## config.mk

```make
export PLATFORM = ihp-sg13g2
export DESIGN_NAME = bomb_code_entry
export DESIGN_NICKNAME = d
export VERILOG_FILES = /design/src/rtl/bomb_code_entry.sv
export SDC_FILE = /design/constraint.sdc
export NUM_CORES = 1
export LEC_CHECK = 0
export BUFFER_PORTS_ARGS = -buffer_cell sg13g2_buf_2
export CAP_MARGIN = 20
export CORE_AREA = 25 25 143 146
export CTS_CLUSTER_SIZE = 4
export DETAILED_ROUTE_END_ITERATION = 6
export DIE_AREA = 0 0 168 171
export GPL_TIMING_DRIVEN = 0
export PLACE_DENSITY = 0.67
export SYNTH_ARGS = -nofsm -noshare
export SYNTH_HDL_FRONTEND = slang
export SYNTH_SLANG_ARGS = --single-unit
export TNS_END_PERCENT = 10
```

## constraint.sdc

```tcl
create_clock -name clk -period 2.47 [get_ports clk]
set_input_delay 0.247 -clock clk [delete_from_list [all_inputs] [get_ports clk]]
set_output_delay 0.247 -clock clk [all_outputs]
set_load 0.05 [all_outputs]
```

## src/rtl/bomb_code_entry.sv

```systemverilog
// Keypad entry side of the bomb game: scans a 4x4 active-low keypad,
// debounces whole-frame key codes, collects a 4-digit BCD code and
// decides success, wrong-code failures and lockout.
module bomb_code_entry #(
  parameter int unsigned SCAN_DIV  = 1000,
  parameter int unsigned DEBOUNCE  = 3,
  parameter logic [15:0] CODE      = 16'h2468,
  parameter int unsigned MAX_TRIES = 3
) (
  input  logic        clk,
  input  logic        rst,
  input  logic        armed,
  input  logic        expired,
  input  logic [3:0]  col,
  output logic [3:0]  row,
  output logic        success,
  output logic        locked,
  output logic        fail,
  output logic [15:0] digits,
  output logic [2:0]  count,
  output logic [1:0]  tries_left
);

  localparam int unsigned      DIV_W      = $clog2(SCAN_DIV);
  localparam logic [DIV_W-1:0] DIV_LAST   = DIV_W'(SCAN_DIV - 1);
  localparam logic [2:0]       DEB        = 3'(DEBOUNCE);
  localparam logic [1:0]       TRIES_INIT = 2'(MAX_TRIES);

  typedef enum logic [1:0] {IDLE, ENTRY, SUCCESS, LOCKED} state_t;

  // Scan and debounce state
  logic [DIV_W-1:0] div_q, div_d;
  logic [1:0]       row_idx_q, row_idx_d;
  logic [1:0]       hits_q, hits_d;
  logic [3:0]       code_q, code_d;
  logic [3:0]       last_q, last_d;
  logic [2:0]       stable_q, stable_d;
  logic             fired_q, fired_d;
  logic             press_q, press_d;
  logic [3:0]       press_code_q, press_code_d;

  // Entry state
  state_t           state_q, state_d;
  logic [15:0]      digits_q, digits_d;
  logic [2:0]       count_q, count_d;
  logic [1:0]       tries_q, tries_d;
  logic             success_q, success_d;
  logic             locked_q, locked_d;
  logic             fail_q, fail_d;

  logic [1:0]       slot_hits;
  logic [3:0]       slot_code;
  logic [2:0]       hit_sum;
  logic [1:0]       frame_hits;
  logic [3:0]       frame_code;

  // Row scan, per-frame key accumulation and frame-level debounce
  always_comb begin
    div_d        = div_q;
    row_idx_d    = row_idx_q;
    hits_d       = hits_q;
    code_d       = code_q;
    last_d       = last_q;
    stable_d     = stable_q;
    fired_d      = fired_q;
    press_d      = 1'b0;
    press_code_d = press_code_q;
    slot_hits    = 2'd0;
    slot_code    = 4'd0;

    for (int c = 0; c < 4; c++) begin
      if (!col[c]) begin
        if (slot_hits != 2'd2) slot_hits = slot_hits + 2'd1;
        slot_code = {row_idx_q, 2'(c)};
      end
    end
    hit_sum    = {1'b0, hits_q} + {1'b0, slot_hits};
    frame_hits = (hit_sum >= 3'd2) ? 2'd2 : hit_sum[1:0];
    frame_code = (slot_hits != 2'd0) ? slot_code : code_q;

    if (div_q == DIV_LAST) begin
      div_d     = '0;
      row_idx_d = row_idx_q + 2'd1;
      if (row_idx_q == 2'd3) begin
        hits_d = 2'd0;
        code_d = 4'd0;
        if (frame_hits == 2'd1) begin
          if (stable_q != 3'd0 && last_q == frame_code) begin
            if (stable_q != DEB) stable_d = stable_q + 3'd1;
          end else begin
            last_d   = frame_code;
            stable_d = 3'd1;
          end
          if (stable_d == DEB && !fired_q) begin
            press_d      = 1'b1;
            press_code_d = frame_code;
            fired_d      = 1'b1;
          end
        end else begin
          stable_d = 3'd0;
          fired_d  = 1'b0;
        end
      end else begin
        hits_d = frame_hits;
        code_d = frame_code;
      end
    end else begin
      div_d = div_q + 1'b1;
    end
  end

  // Entry FSM: digit collection, code check, tries and lockout
  always_comb begin
    state_d   = state_q;
    digits_d  = digits_q;
    count_d   = count_q;
    tries_d   = tries_q;
    success_d = success_q;
    locked_d  = locked_q;
    fail_d    = 1'b0;

    case (state_q)
      IDLE: begin
        if (armed) state_d = ENTRY;
      end
      ENTRY: begin
        if (expired) begin
          locked_d = 1'b1;
          state_d  = LOCKED;
        end else if (!armed) begin
          state_d  = IDLE;
          digits_d = '0;
          count_d  = '0;
          tries_d  = TRIES_INIT;
        end else if (press_q) begin
          if (press_code_q <= 4'd9) begin
            if (count_q != 3'd4) begin
              digits_d = {digits_q[11:0], press_code_q};
              count_d  = count_q + 3'd1;
            end
          end else if (press_code_q == 4'd10) begin
            digits_d = '0;
            count_d  = '0;
          end else if (press_code_q == 4'd11 && count_q == 3'd4) begin
            if (digits_q == CODE) begin
              success_d = 1'b1;
              state_d   = SUCCESS;
            end else begin
              fail_d   = 1'b1;
              digits_d = '0;
              count_d  = '0;
              tries_d  = tries_q - 2'd1;
              if (tries_q == 2'd1) begin
                locked_d = 1'b1;
                state_d  = LOCKED;
              end
            end
          end
        end
      end
      SUCCESS, LOCKED: ;
      default: state_d = IDLE;
    endcase
  end

  // All state registers with asynchronous reset
  always_ff @(posedge clk or posedge rst) begin
    if (rst) begin
      div_q        <= '0;
      row_idx_q    <= 2'd0;
      hits_q       <= 2'd0;
      code_q       <= 4'd0;
      last_q       <= 4'd0;
      stable_q     <= 3'd0;
      fired_q      <= 1'b0;
      press_q      <= 1'b0;
      press_code_q <= 4'd0;
      state_q      <= IDLE;
      digits_q     <= '0;
      count_q      <= 3'd0;
      tries_q      <= TRIES_INIT;
      success_q    <= 1'b0;
      locked_q     <= 1'b0;
      fail_q       <= 1'b0;
    end else begin
      div_q        <= div_d;
      row_idx_q    <= row_idx_d;
      hits_q       <= hits_d;
      code_q       <= code_d;
      last_q       <= last_d;
      stable_q     <= stable_d;
      fired_q      <= fired_d;
      press_q      <= press_d;
      press_code_q <= press_code_d;
      state_q      <= state_d;
      digits_q     <= digits_d;
      count_q      <= count_d;
      tries_q      <= tries_d;
      success_q    <= success_d;
      locked_q     <= locked_d;
      fail_q       <= fail_d;
    end
  end

  assign row        = ~(4'b0001 << row_idx_q);
  assign success    = success_q;
  assign locked     = locked_q;
  assign fail       = fail_q;
  assign digits     = digits_q;
  assign count      = count_q;
  assign tries_left = tries_q;

endmodule

```

==> results.sh, run 1 <==
export IMPL_status="finished, violations left"
export IMPL_violations="fanout limit"
export IMPL_drv_slew=0
export IMPL_power_internal_mw=1.89
export IMPL_die_h_microns=171
export IMPL_vias=2385
export IMPL_dr_pass1_iters=4
export IMPL_portBuffers=32
export IMPL_setup_viol=0
export IMPL_worstSetupPathType="flip-flop to flip-flop"
export IMPL_wire_per_inst_microns=23.5
export IMPL_critical_path_max_fanout=8
export IMPL_die_area_sq_mm=0.0287
export IMPL_synth_xor_area_frac=0.0411
export IMPL_ctsResizeCount=0
export IMPL_grt_pass1_wl_mm=15.2
export IMPL_maxCapViolations=0
export IMPL_end_kind="flip-flop"
export IMPL_timing_rr_start="count[0]"
export IMPL_grt_max_degree=17
export IMPL_n_tap_cell=0
export IMPL_synth_area_sq_mm=0.00530
export IMPL_ir_worst_vdd_mv=2.96
export IMPL_p_total_mw=2.41
export IMPL_r2r_end="digits[4]"
export IMPL_cts_setup_buffers=0
export IMPL_pin_count=36
export IMPL_synth_simple_area_share=0.223
export IMPL_r2r_slack_ns=0.71
export IMPL_synthMuxAreaShare=0.0462
export IMPL_whs_path_depth=3
export IMPL_area_growth_pct=16.6
export IMPL_die_w_microns=168
export IMPL_ant_nets=0
export IMPL_avgSynthCellArea_sq_um=16.7
export IMPL_grt_pass1_vias=2462
export IMPL_dp_hpwl_mm=7.03
export IMPL_drive_gt1_frac=0.162
export IMPL_period_share=0.712
export IMPL_worstSkewPairLatency_ns=0.33
export IMPL_min_delay_path_class="input port to flip-flop"
export IMPL_synth_compound_area_frac=0.0955
export IMPL_fin_crit_ns=1.76
export IMPL_placementRows=31
export IMPL_top_layer_used="Metal4"
export IMPL_yosysWarnings=1
export IMPL_clock_root_buffer="buf_4"
export IMPL_grt_overflow=0
export IMPL_relSlewSlack=0.734
export IMPL_core_area_sq_mm=0.0137
export IMPL_min_from="expired"
export IMPL_cts_hold_buf=0
export IMPL_synth_comb_area_leader="simple AND/OR/NAND/NOR gates"
export IMPL_metal4WireLength_microns=107
export IMPL_nets=398
export IMPL_reg2reg_depth=10
export IMPL_total_leakage_power_nw=505
export IMPL_pwr_share_seq=0.561
export IMPL_grt_usage=0.0463
export IMPL_swShare=0.214
export IMPL_worstPathRequired_ns=2.66
export IMPL_pwr_share_clk=0.319
export IMPL_finalSetupTns_ns=0
export IMPL_cts_sinks=57
export IMPL_fill_cells=821
export IMPL_cts_tree="done"
export IMPL_drv_fanout=1
export IMPL_numCtsBuffers=17
export IMPL_hold_viol=0
export IMPL_powerDensity_mw_per_mm2=390
export IMPL_via_per_inst=6.04
export IMPL_wl_metal3_mm=4.14
export IMPL_fmax_mhz=568
export IMPL_worst_slew_pin_slew_ns=0.666
export IMPL_path_clk_slew_ns=0.03
export IMPL_power_frac_comb=0.120
export IMPL_synth_cells=317
export IMPL_fin_skew_ns=0.00257
export IMPL_cts_buffer_depth=2
export IMPL_startpoint_type="flip-flop"
export IMPL_p_switching_uw=516
export IMPL_worstPathArrival_ns=1.95
export IMPL_htreeDepth=4
export IMPL_start_util=0.386
export IMPL_place_gp_congestion=0.515
export IMPL_yosysSeqAreaShare=0.527
export IMPL_antenna_found_initial=0
export IMPL_ys_types=28
export IMPL_grt_setup_unrepaired="no"
export IMPL_ys_ff_latch=57
export IMPL_drtIter0Drc=144
export IMPL_antenna_cells=0
export IMPL_metal2_length_mm=5.04
export IMPL_synth_nets=325
export IMPL_holdPathEnd="state_q[0]"
export IMPL_drcViolationCount=0
export IMPL_routed_wl_mm=9.29
[how the worst max path moves through the flow]
stage / start / to
2_1_floorplan: col[1] / press_code_q[0]
3_3_place_gp: rst / digits[4]
3_5_place_dp: col[1] / press_code_q[3]
4_1_cts: count[0] / digits[4]
5_1_grt: count[0] / digits[6]
6_report: count[0] / digits[4]
[registers in the layout, summed over array words and instances, names as in the netlist]
signal        cells
press_q           1
fired_q           1
press_code_q      4
div_q            10
hits_q            2
fail              1
count             3
tries_left        2
stable_q          3
last_q            4
state_q           2
success           1
code_q            4
row_idx_q         2
locked            1
digits           16
[area by class of cell]
| cell class | instances | area (sq um) | area share |
|---|---|---|---|
| Timing Repair Buffer | 54 | 450 | 0.0728 |
| Inverter | 34 | 185 | 0.0300 |
| Clock inverter | 7 | 38.1 | 0.00617 |
| Buffer | 15 | 169 | 0.0273 |
| Clock buffer | 17 | 392 | 0.0634 |
| Sequential cell | 57 | 2790 | 0.452 |
| Multi-Input combinational cell | 211 | 2150 | 0.348 |
[cells in the mapped netlist]
| master | count | area share |
|---|---|---|
| dfrbpq_1 | 57 | 0.53 |
| inv_1 | 34 | 0.035 |
| o21ai_1 | 34 | 0.058 |
| nand3_1 | 31 | 0.053 |
| nand2_1 | 23 | 0.032 |
| nor2_1 | 19 | 0.026 |
| a21oi_1 | 13 | 0.022 |
| nand2b_1 | 11 | 0.019 |
| nand4_1 | 11 | 0.023 |
| mux2_1 | 8 | 0.027 |
| nor2b_1 | 8 | 0.014 |
| xnor2_1 | 8 | 0.022 |
| buf_1 | 7 | 0.0096 |
| xor2_1 | 7 | 0.019 |
| nor3_1 | 6 | 0.010 |
| mux2_2 | 5 | 0.019 |
| or2_1 | 5 | 0.0086 |
| a21o_1 | 4 | 0.0096 |
| and2_1 | 4 | 0.0068 |
| nor4_1 | 4 | 0.0082 |
| and3_1 | 3 | 0.0072 |
| buf_2 | 3 | 0.0051 |
| buf_4 | 3 | 0.0082 |
| a221oi_1 | 2 | 0.0055 |
| and4_1 | 2 | 0.0055 |
| buf_8 | 2 | 0.0089 |
| nor4_2 | 2 | 0.0082 |
| or4_1 | 1 | 0.0027 |
[layer usage]
metal / up-vias / track usage
Metal1: 1276 / -
Metal2: 1080 / 0.119
Metal3: 29 / 0.0720
Metal4: 0 / 0
Metal5: - / 0
[logic make-up after synthesis]
family / count (synthesis)
flops: 57
mux: 13
simple gates: 130
buf+inv: 49
compound gates: 53
xor+xnor: 15
[critical path: stages, from the launching register on]
cell	delay [ns]
dfrbpq_1	0.22
or2_1	0.14
nor4_1	0.24
o21ai_1	0.09
a221oi_1	0.18
buf_2	0.13
buf_1	0.16
buf_2	0.13
buf_1	0.16
nand3_1	0.12
o21ai_1	0.05
[power groups by stage]
stage / clock, mW / combinational (mW) / sequential, mW
global placement: 0 / 0.286 / 1.36
global route: 0.830 / 0.312 / 1.36
finish: 0.769 / 0.290 / 1.35
CTS: 0.784 / 0.295 / 1.35
detailed placement: 0 / 0.293 / 1.36
floorplan: 0 / 0.0919 / 1.47
[layout by cell type, fill, tap and decap left out, drive strengths merged, types with 13 or more instances in the layout]
cell	count
buf	86
dfrbpq	57
inv	41
o21ai	34
nand3	31
nand2	23
nor2	19
a21oi	13
mux2	13
[through the flow]
step	cells	area, sq um	utilization	setup WS [ns]	hold WS (ns)
6_report	395	6180	0.450	0.710	0.132
5_1_grt	395	6180	0.450	0.531	0.122
4_1_cts	395	6180	0.450	0.700	0.122
3_5_place_dp	371	5750	0.419	0.635	0.280
3_3_place_gp	349	5590	0.407	0.550	0.277
2_1_floorplan	317	5300	-	0.955	0.268
(Power assumes the default switching activity.)
==> run 2, diff against run 1 <==
Settings changed: PLACE_DENSITY 0.67 to 0.7.
Clock period 2.47 ns to 1.6 ns, I/O delays scaled along.
==> results.sh, run 2 (synthesis gave the netlist of run 1 again) <==
export IMPL_drv_slew=0
export IMPL_fin_crit_ns=1.50
export IMPL_worstSkewPairLatency_ns=0.33
export IMPL_routed_wl_mm=9.60
export IMPL_nets=398
export IMPL_drtIter0Drc=126
export IMPL_layout_common_cells="54 x dfrbpq_1, 41 x inv_1, 35 x buf_2, 34 x o21ai_1, 31 x nand3_1"
export IMPL_cts_buffer_depth=2
export IMPL_critPathLaunch="code_q[0]"
export IMPL_worstPathArrival_ns=1.72
export IMPL_cts_sinks=57
export IMPL_largest_reg_flops=16
export IMPL_vias=2405
export IMPL_startpoint_type="flip-flop"
export IMPL_cts_setup_buffers=0
export IMPL_area_growth_pct=18.6
export IMPL_antenna_cells=0
export IMPL_path_clk_slew_ns=0.03
export IMPL_portBuffers=32
export IMPL_dp_cells=371
export IMPL_wire_per_inst_microns=24.3
export IMPL_numCtsBuffers=17
export IMPL_die_h_microns=171
export IMPL_fmax_mhz=666
export IMPL_drive_gt1_frac=0.195
export IMPL_timing_rr_start="code_q[0]"
export IMPL_die_w_microns=168
export IMPL_violations="fanout limit"
export IMPL_grt_overflow=0
export IMPL_fin_skew_ns=0.00381
export IMPL_grt_setup_unrepaired="yes"
export IMPL_min_from="expired"
export IMPL_ir_worst_vdd_mv=7.06
export IMPL_pin_count=36
export IMPL_n_tap_cell=0
export IMPL_end_kind="flip-flop"
export IMPL_finalSetupTns_ns=0
export IMPL_via_per_inst=6.09
export IMPL_worstPathRequired_ns=1.81
export IMPL_cts_tree="done"
export IMPL_min_delay_path_class="input port to flip-flop"
export IMPL_drcViolationCount=0
export IMPL_grt_pass1_wl_mm=15.1
export IMPL_critical_path_max_fanout=7
export IMPL_whs_ns=0.0491
export IMPL_status="finished, violations left"
export IMPL_antenna_found_initial=0
export IMPL_grt_usage=0.0471
export IMPL_cts_hold_buf=0
export IMPL_placementRows=31
export IMPL_ant_nets=0
export IMPL_worst_slew_pin_slew_ns=0.434
export IMPL_dp_hpwl_mm=7.12
export IMPL_grt_max_degree=17
export IMPL_start_util=0.386
export IMPL_relSlewSlack=0.827
export IMPL_fin_cells=395
export IMPL_worstSetupPathType="flip-flop to flip-flop"
export IMPL_period_share=0.938
export IMPL_place_gp_congestion=0.506
export IMPL_drv_fanout=1
export IMPL_clock_root_buffer="buf_4"
export IMPL_p_total_mw=3.74
export IMPL_total_leakage_power_nw=498
export IMPL_setup_viol=0
export IMPL_htreeDepth=4
export IMPL_powerDensity_mw_per_mm2=595
export IMPL_mostFrequentLayoutCell="dfrbpq_1"
export IMPL_hold_viol=0
export IMPL_die_area_sq_mm=0.0287
export IMPL_fin_util=0.458
export IMPL_maxCapViolations=0
export IMPL_grt_pass1_vias=2402
export IMPL_core_area_sq_mm=0.0137
export IMPL_dr_pass1_iters=4
==> run 2: changes by cell type in the layout (fill, tap and decap cells not counted) <==
cell,delta
nand2_2,+2
buf_8,+3
nor4_2,+3
buf_1,-4
nor2_2,+1
nand2_1,-2
dfrbpq_2,+3
dfrbpq_1,-3
buf_4,+1
nor2_1,-1
nor4_1,-3
==> run 2: what timing repair did <==
action | in CTS | in global routing
hold endpoints to repair | 0 | 0
pin swaps | 2 | 5
endpoints found under the setup margin | 17 | 25
gates resized for setup | 4 | 15
==> run 2: cell type report <==
| cell class | count | area [sq um] |
|---|---|---|
| repair buffers | 54 | 483 |
| inverters | 34 | 185 |
| flip-flops and latches | 57 | 2800 |
| plain buffers | 15 | 192 |
| clock inverters | 7 | 38.1 |
| multi-input cells | 211 | 2200 |
| clock buffers | 17 | 392 |
| fillers | 820 | 7440 |
==> run 2: critical path: stages (launching register included) <==
cell and delay [ns]:
dfrbpq_1 0.18, nand3_1 0.05, nand3_1 0.20, xor2_1 0.17, nor4_2 0.29, and4_1 0.23
buf_8 0.09, mux2_2 0.17
==> run 2: report_power, final <==
group          internal [mW]  switching, mW  total (mW)
registers               2.02         0.0716        2.09
logic                  0.140          0.313       0.453
clock network          0.765          0.426        1.19
total                   2.93          0.811        3.74
==> run 2: path summary, 6_finish.rpt <==
kind,to,slack [ns],cells after the start
max reg2reg,press_code_q[1],0.1,7
min,state_q[0],0.05,3
max in group asynchronous,div_q[6],0.89,5
min in group asynchronous,digits[9],0.32,4
max,press_code_q[1],0.1,7
min reg2reg,success,0.29,1
==> run 2: per-stage QoR <==
step / cell area, sq um / worst slack, ns
5_1_grt: 6280 / -0.0293
2_1_floorplan: 5300 / 0.101
6_report: 6280 / 0.0988
3_3_place_gp: 5590 / -0.206
4_1_cts: 6200 / -0.00309
3_5_place_dp: 5750 / -0.174
==> run 2: layer usage <==
layer | global-route usage | vias up | wire length (microns)
Metal1 | - | 1272 | -
Metal2 | 0.125 | 1105 | 5390
Metal3 | 0.0698 | 28 | 4090
Metal4 | 0.000636 | 0 | 117
Metal5 | 0 | - | 0
==> run 3, diff against run 2 <==
Settings changed: PLACE_DENSITY 0.7 to 0.67.
Clock period 1.6 ns to 1.7 ns, I/O delays scaled along.
==> results.sh, run 3 (synthesis gave the netlist of run 1 again) <==
export IMPL_status="finished, violations left"
export IMPL_violations="fanout limit"
export IMPL_numCtsBuffers=17
export IMPL_worst_slew_pin_slew_ns=0.442
export IMPL_n_tap_cell=0
export IMPL_nets=398
export IMPL_worstPathRequired_ns=1.91
export IMPL_hold_viol=0
export IMPL_grt_usage=0.0464
export IMPL_worstSetupPathType="flip-flop to flip-flop"
export IMPL_whs_ns=0.0543
export IMPL_core_area_sq_mm=0.0137
export IMPL_via_per_inst=5.98
export IMPL_layout_common_cells="57 x dfrbpq_1, 41 x inv_1, 39 x buf_2, 34 x o21ai_1, 31 x nand3_1"
export IMPL_swShare=0.215
export IMPL_drv_slew=0
export IMPL_antenna_found_initial=0
export IMPL_grt_overflow=0
export IMPL_wl_metal3_mm=4.11
export IMPL_total_leakage_power_nw=503
export IMPL_place_gp_congestion=0.515
export IMPL_die_area_sq_mm=0.0287
export IMPL_timing_rr_start="row_idx_q[0]"
export IMPL_vias=2363
export IMPL_period_share=0.917
export IMPL_dp_hpwl_mm=7.03
export IMPL_worstSkewPairLatency_ns=0.33
export IMPL_pwr_share_seq=0.560
export IMPL_grt_setup_unrepaired="no"
export IMPL_metal3_usage=0.0720
export IMPL_die_h_microns=171
export IMPL_fin_cells=395
export IMPL_cts_hold_buf=0
export IMPL_antenna_cells=0
export IMPL_setup_viol=0
export IMPL_metal4WireLength_microns=75
export IMPL_ant_nets=0
export IMPL_start_util=0.386
export IMPL_grt_max_degree=17
export IMPL_p_switching_uw=754
export IMPL_power_internal_mw=2.75
export IMPL_cts_tree="done"
export IMPL_holdPathEnd="state_q[0]"
export IMPL_mostFrequentLayoutCell="dfrbpq_1"
export IMPL_maxCapViolations=0
export IMPL_ir_worst_vdd_mv=4.53
export IMPL_htreeDepth=4
export IMPL_grt_busiest_layer="Metal2"
export IMPL_r2r_slack_ns=0.14
export IMPL_pin_count=36
export IMPL_min_from="expired"
export IMPL_use_metal4=0
export IMPL_area_growth_pct=17.2
export IMPL_wire_per_inst_microns=23.6
export IMPL_whs_path_depth=3
export IMPL_gr_usage_metal2=0.119
export IMPL_largest_reg_flops=16
export IMPL_r2r_end="press_code_q[3]"
export IMPL_fin_util=0.453
export IMPL_drive_gt1_frac=0.180
export IMPL_relSlewSlack=0.824
export IMPL_metal2_length_mm=5.14
export IMPL_min_delay_path_class="input port to flip-flop"
export IMPL_die_w_microns=168
export IMPL_cts_sinks=57
export IMPL_reg2reg_depth=9
export IMPL_fin_crit_ns=1.56
export IMPL_grt_pass1_wl_mm=15.2
export IMPL_cts_setup_buffers=0
export IMPL_p_total_mw=3.51
export IMPL_dpl_cell_area_sq_mm=0.00575
export IMPL_end_kind="flip-flop"
export IMPL_fin_skew_ns=0.00295
export IMPL_pwr_share_clk=0.319
export IMPL_power_frac_comb=0.120
export IMPL_drcViolationCount=0
export IMPL_stdcell_area_sq_mm=0.00621
export IMPL_placementRows=31
export IMPL_worstPathArrival_ns=1.77
export IMPL_dr_pass1_iters=4
export IMPL_startpoint_type="flip-flop"
export IMPL_dp_cells=371
export IMPL_powerDensity_mw_per_mm2=564
export IMPL_portBuffers=32
export IMPL_cts_buffer_depth=2
export IMPL_routed_wl_mm=9.32
export IMPL_drtIter0Drc=156
export IMPL_path_clk_slew_ns=0.03
export IMPL_fmax_mhz=641
export IMPL_clock_root_buffer="buf_4"
export IMPL_grt_pass1_vias=2469
export IMPL_drv_fanout=1
export IMPL_critical_path_max_fanout=8
[run 3: changes by cell type in the layout (fill, tap and decap cells not counted)]
| cell | before | now |
|---|---|---|
| nor4_1 | 1 | 2 |
| nand2_1 | 21 | 23 |
| nor4_2 | 5 | 4 |
| nand2_2 | 2 | 0 |
| buf_8 | 21 | 18 |
| buf_2 | 35 | 39 |
| buf_4 | 5 | 4 |
| dfrbpq_1 | 54 | 57 |
| dfrbpq_2 | 3 | 0 |
[run 3: cell type report]
type,count,area (sq um)
inverters,34,185
flip-flops and latches,57,2790
repair buffers,54,457
plain buffers,15,169
multi-input cells,211,2180
clock buffers,17,392
fillers,822,7510
clock inverters,7,38.1
[run 3: worst max-delay path by stage]
stage	start	to	cells after the start
3_5_place_dp	col[1]	press_code_q[3]	10
2_1_floorplan	row_idx_q[0]	last_q[2]	6
6_report	row_idx_q[0]	press_code_q[3]	9
5_1_grt	row_idx_q[0]	press_code_q[0]	9
3_3_place_gp	rst	digits[4]	2
4_1_cts	count[0]	digits[4]	10
[run 3: layer usage]
metal	vias up	share of wire
Metal4	0	0.0080
Metal2	1065	0.55
Metal3	20	0.44
Metal1	1278	-
Metal5	-	0
[run 3: power by group through the flow]
stage	Clock, mW	Sequential, mW	Combinational (mW)
3_5_place_dp	0	1.98	0.426
3_3_place_gp	0	1.98	0.416
4_1_cts	1.14	1.97	0.429
6_report	1.12	1.96	0.422
2_1_floorplan	0	2.13	0.134
5_1_grt	1.21	1.98	0.454
[run 3: metrics by stage]
step / worst slack, ns / setup TNS [ns]
floorplan: 0.201 / 0
global placement: -0.143 / -7.69
detailed placement: -0.0580 / -0.444
CTS: 0.00688 / 0
global route: 0.0173 / 0
finish: 0.141 / 0
[run 3: timing repair]
action                                  in CTS  in global routing
endpoints found under the setup margin      10                 24
pin swaps                                    0                  2
gates resized for setup                      1                  6
[run 3: worst max-delay path, cell delays in order (launching register included)]
cell	delay, ns
dfrbpq_1	0.17
buf_2	0.08
buf_2	0.11
or2_1	0.11
a221oi_1	0.13
nor3_1	0.08
nor4_2	0.25
and4_1	0.23
buf_4	0.11
mux2_2	0.17
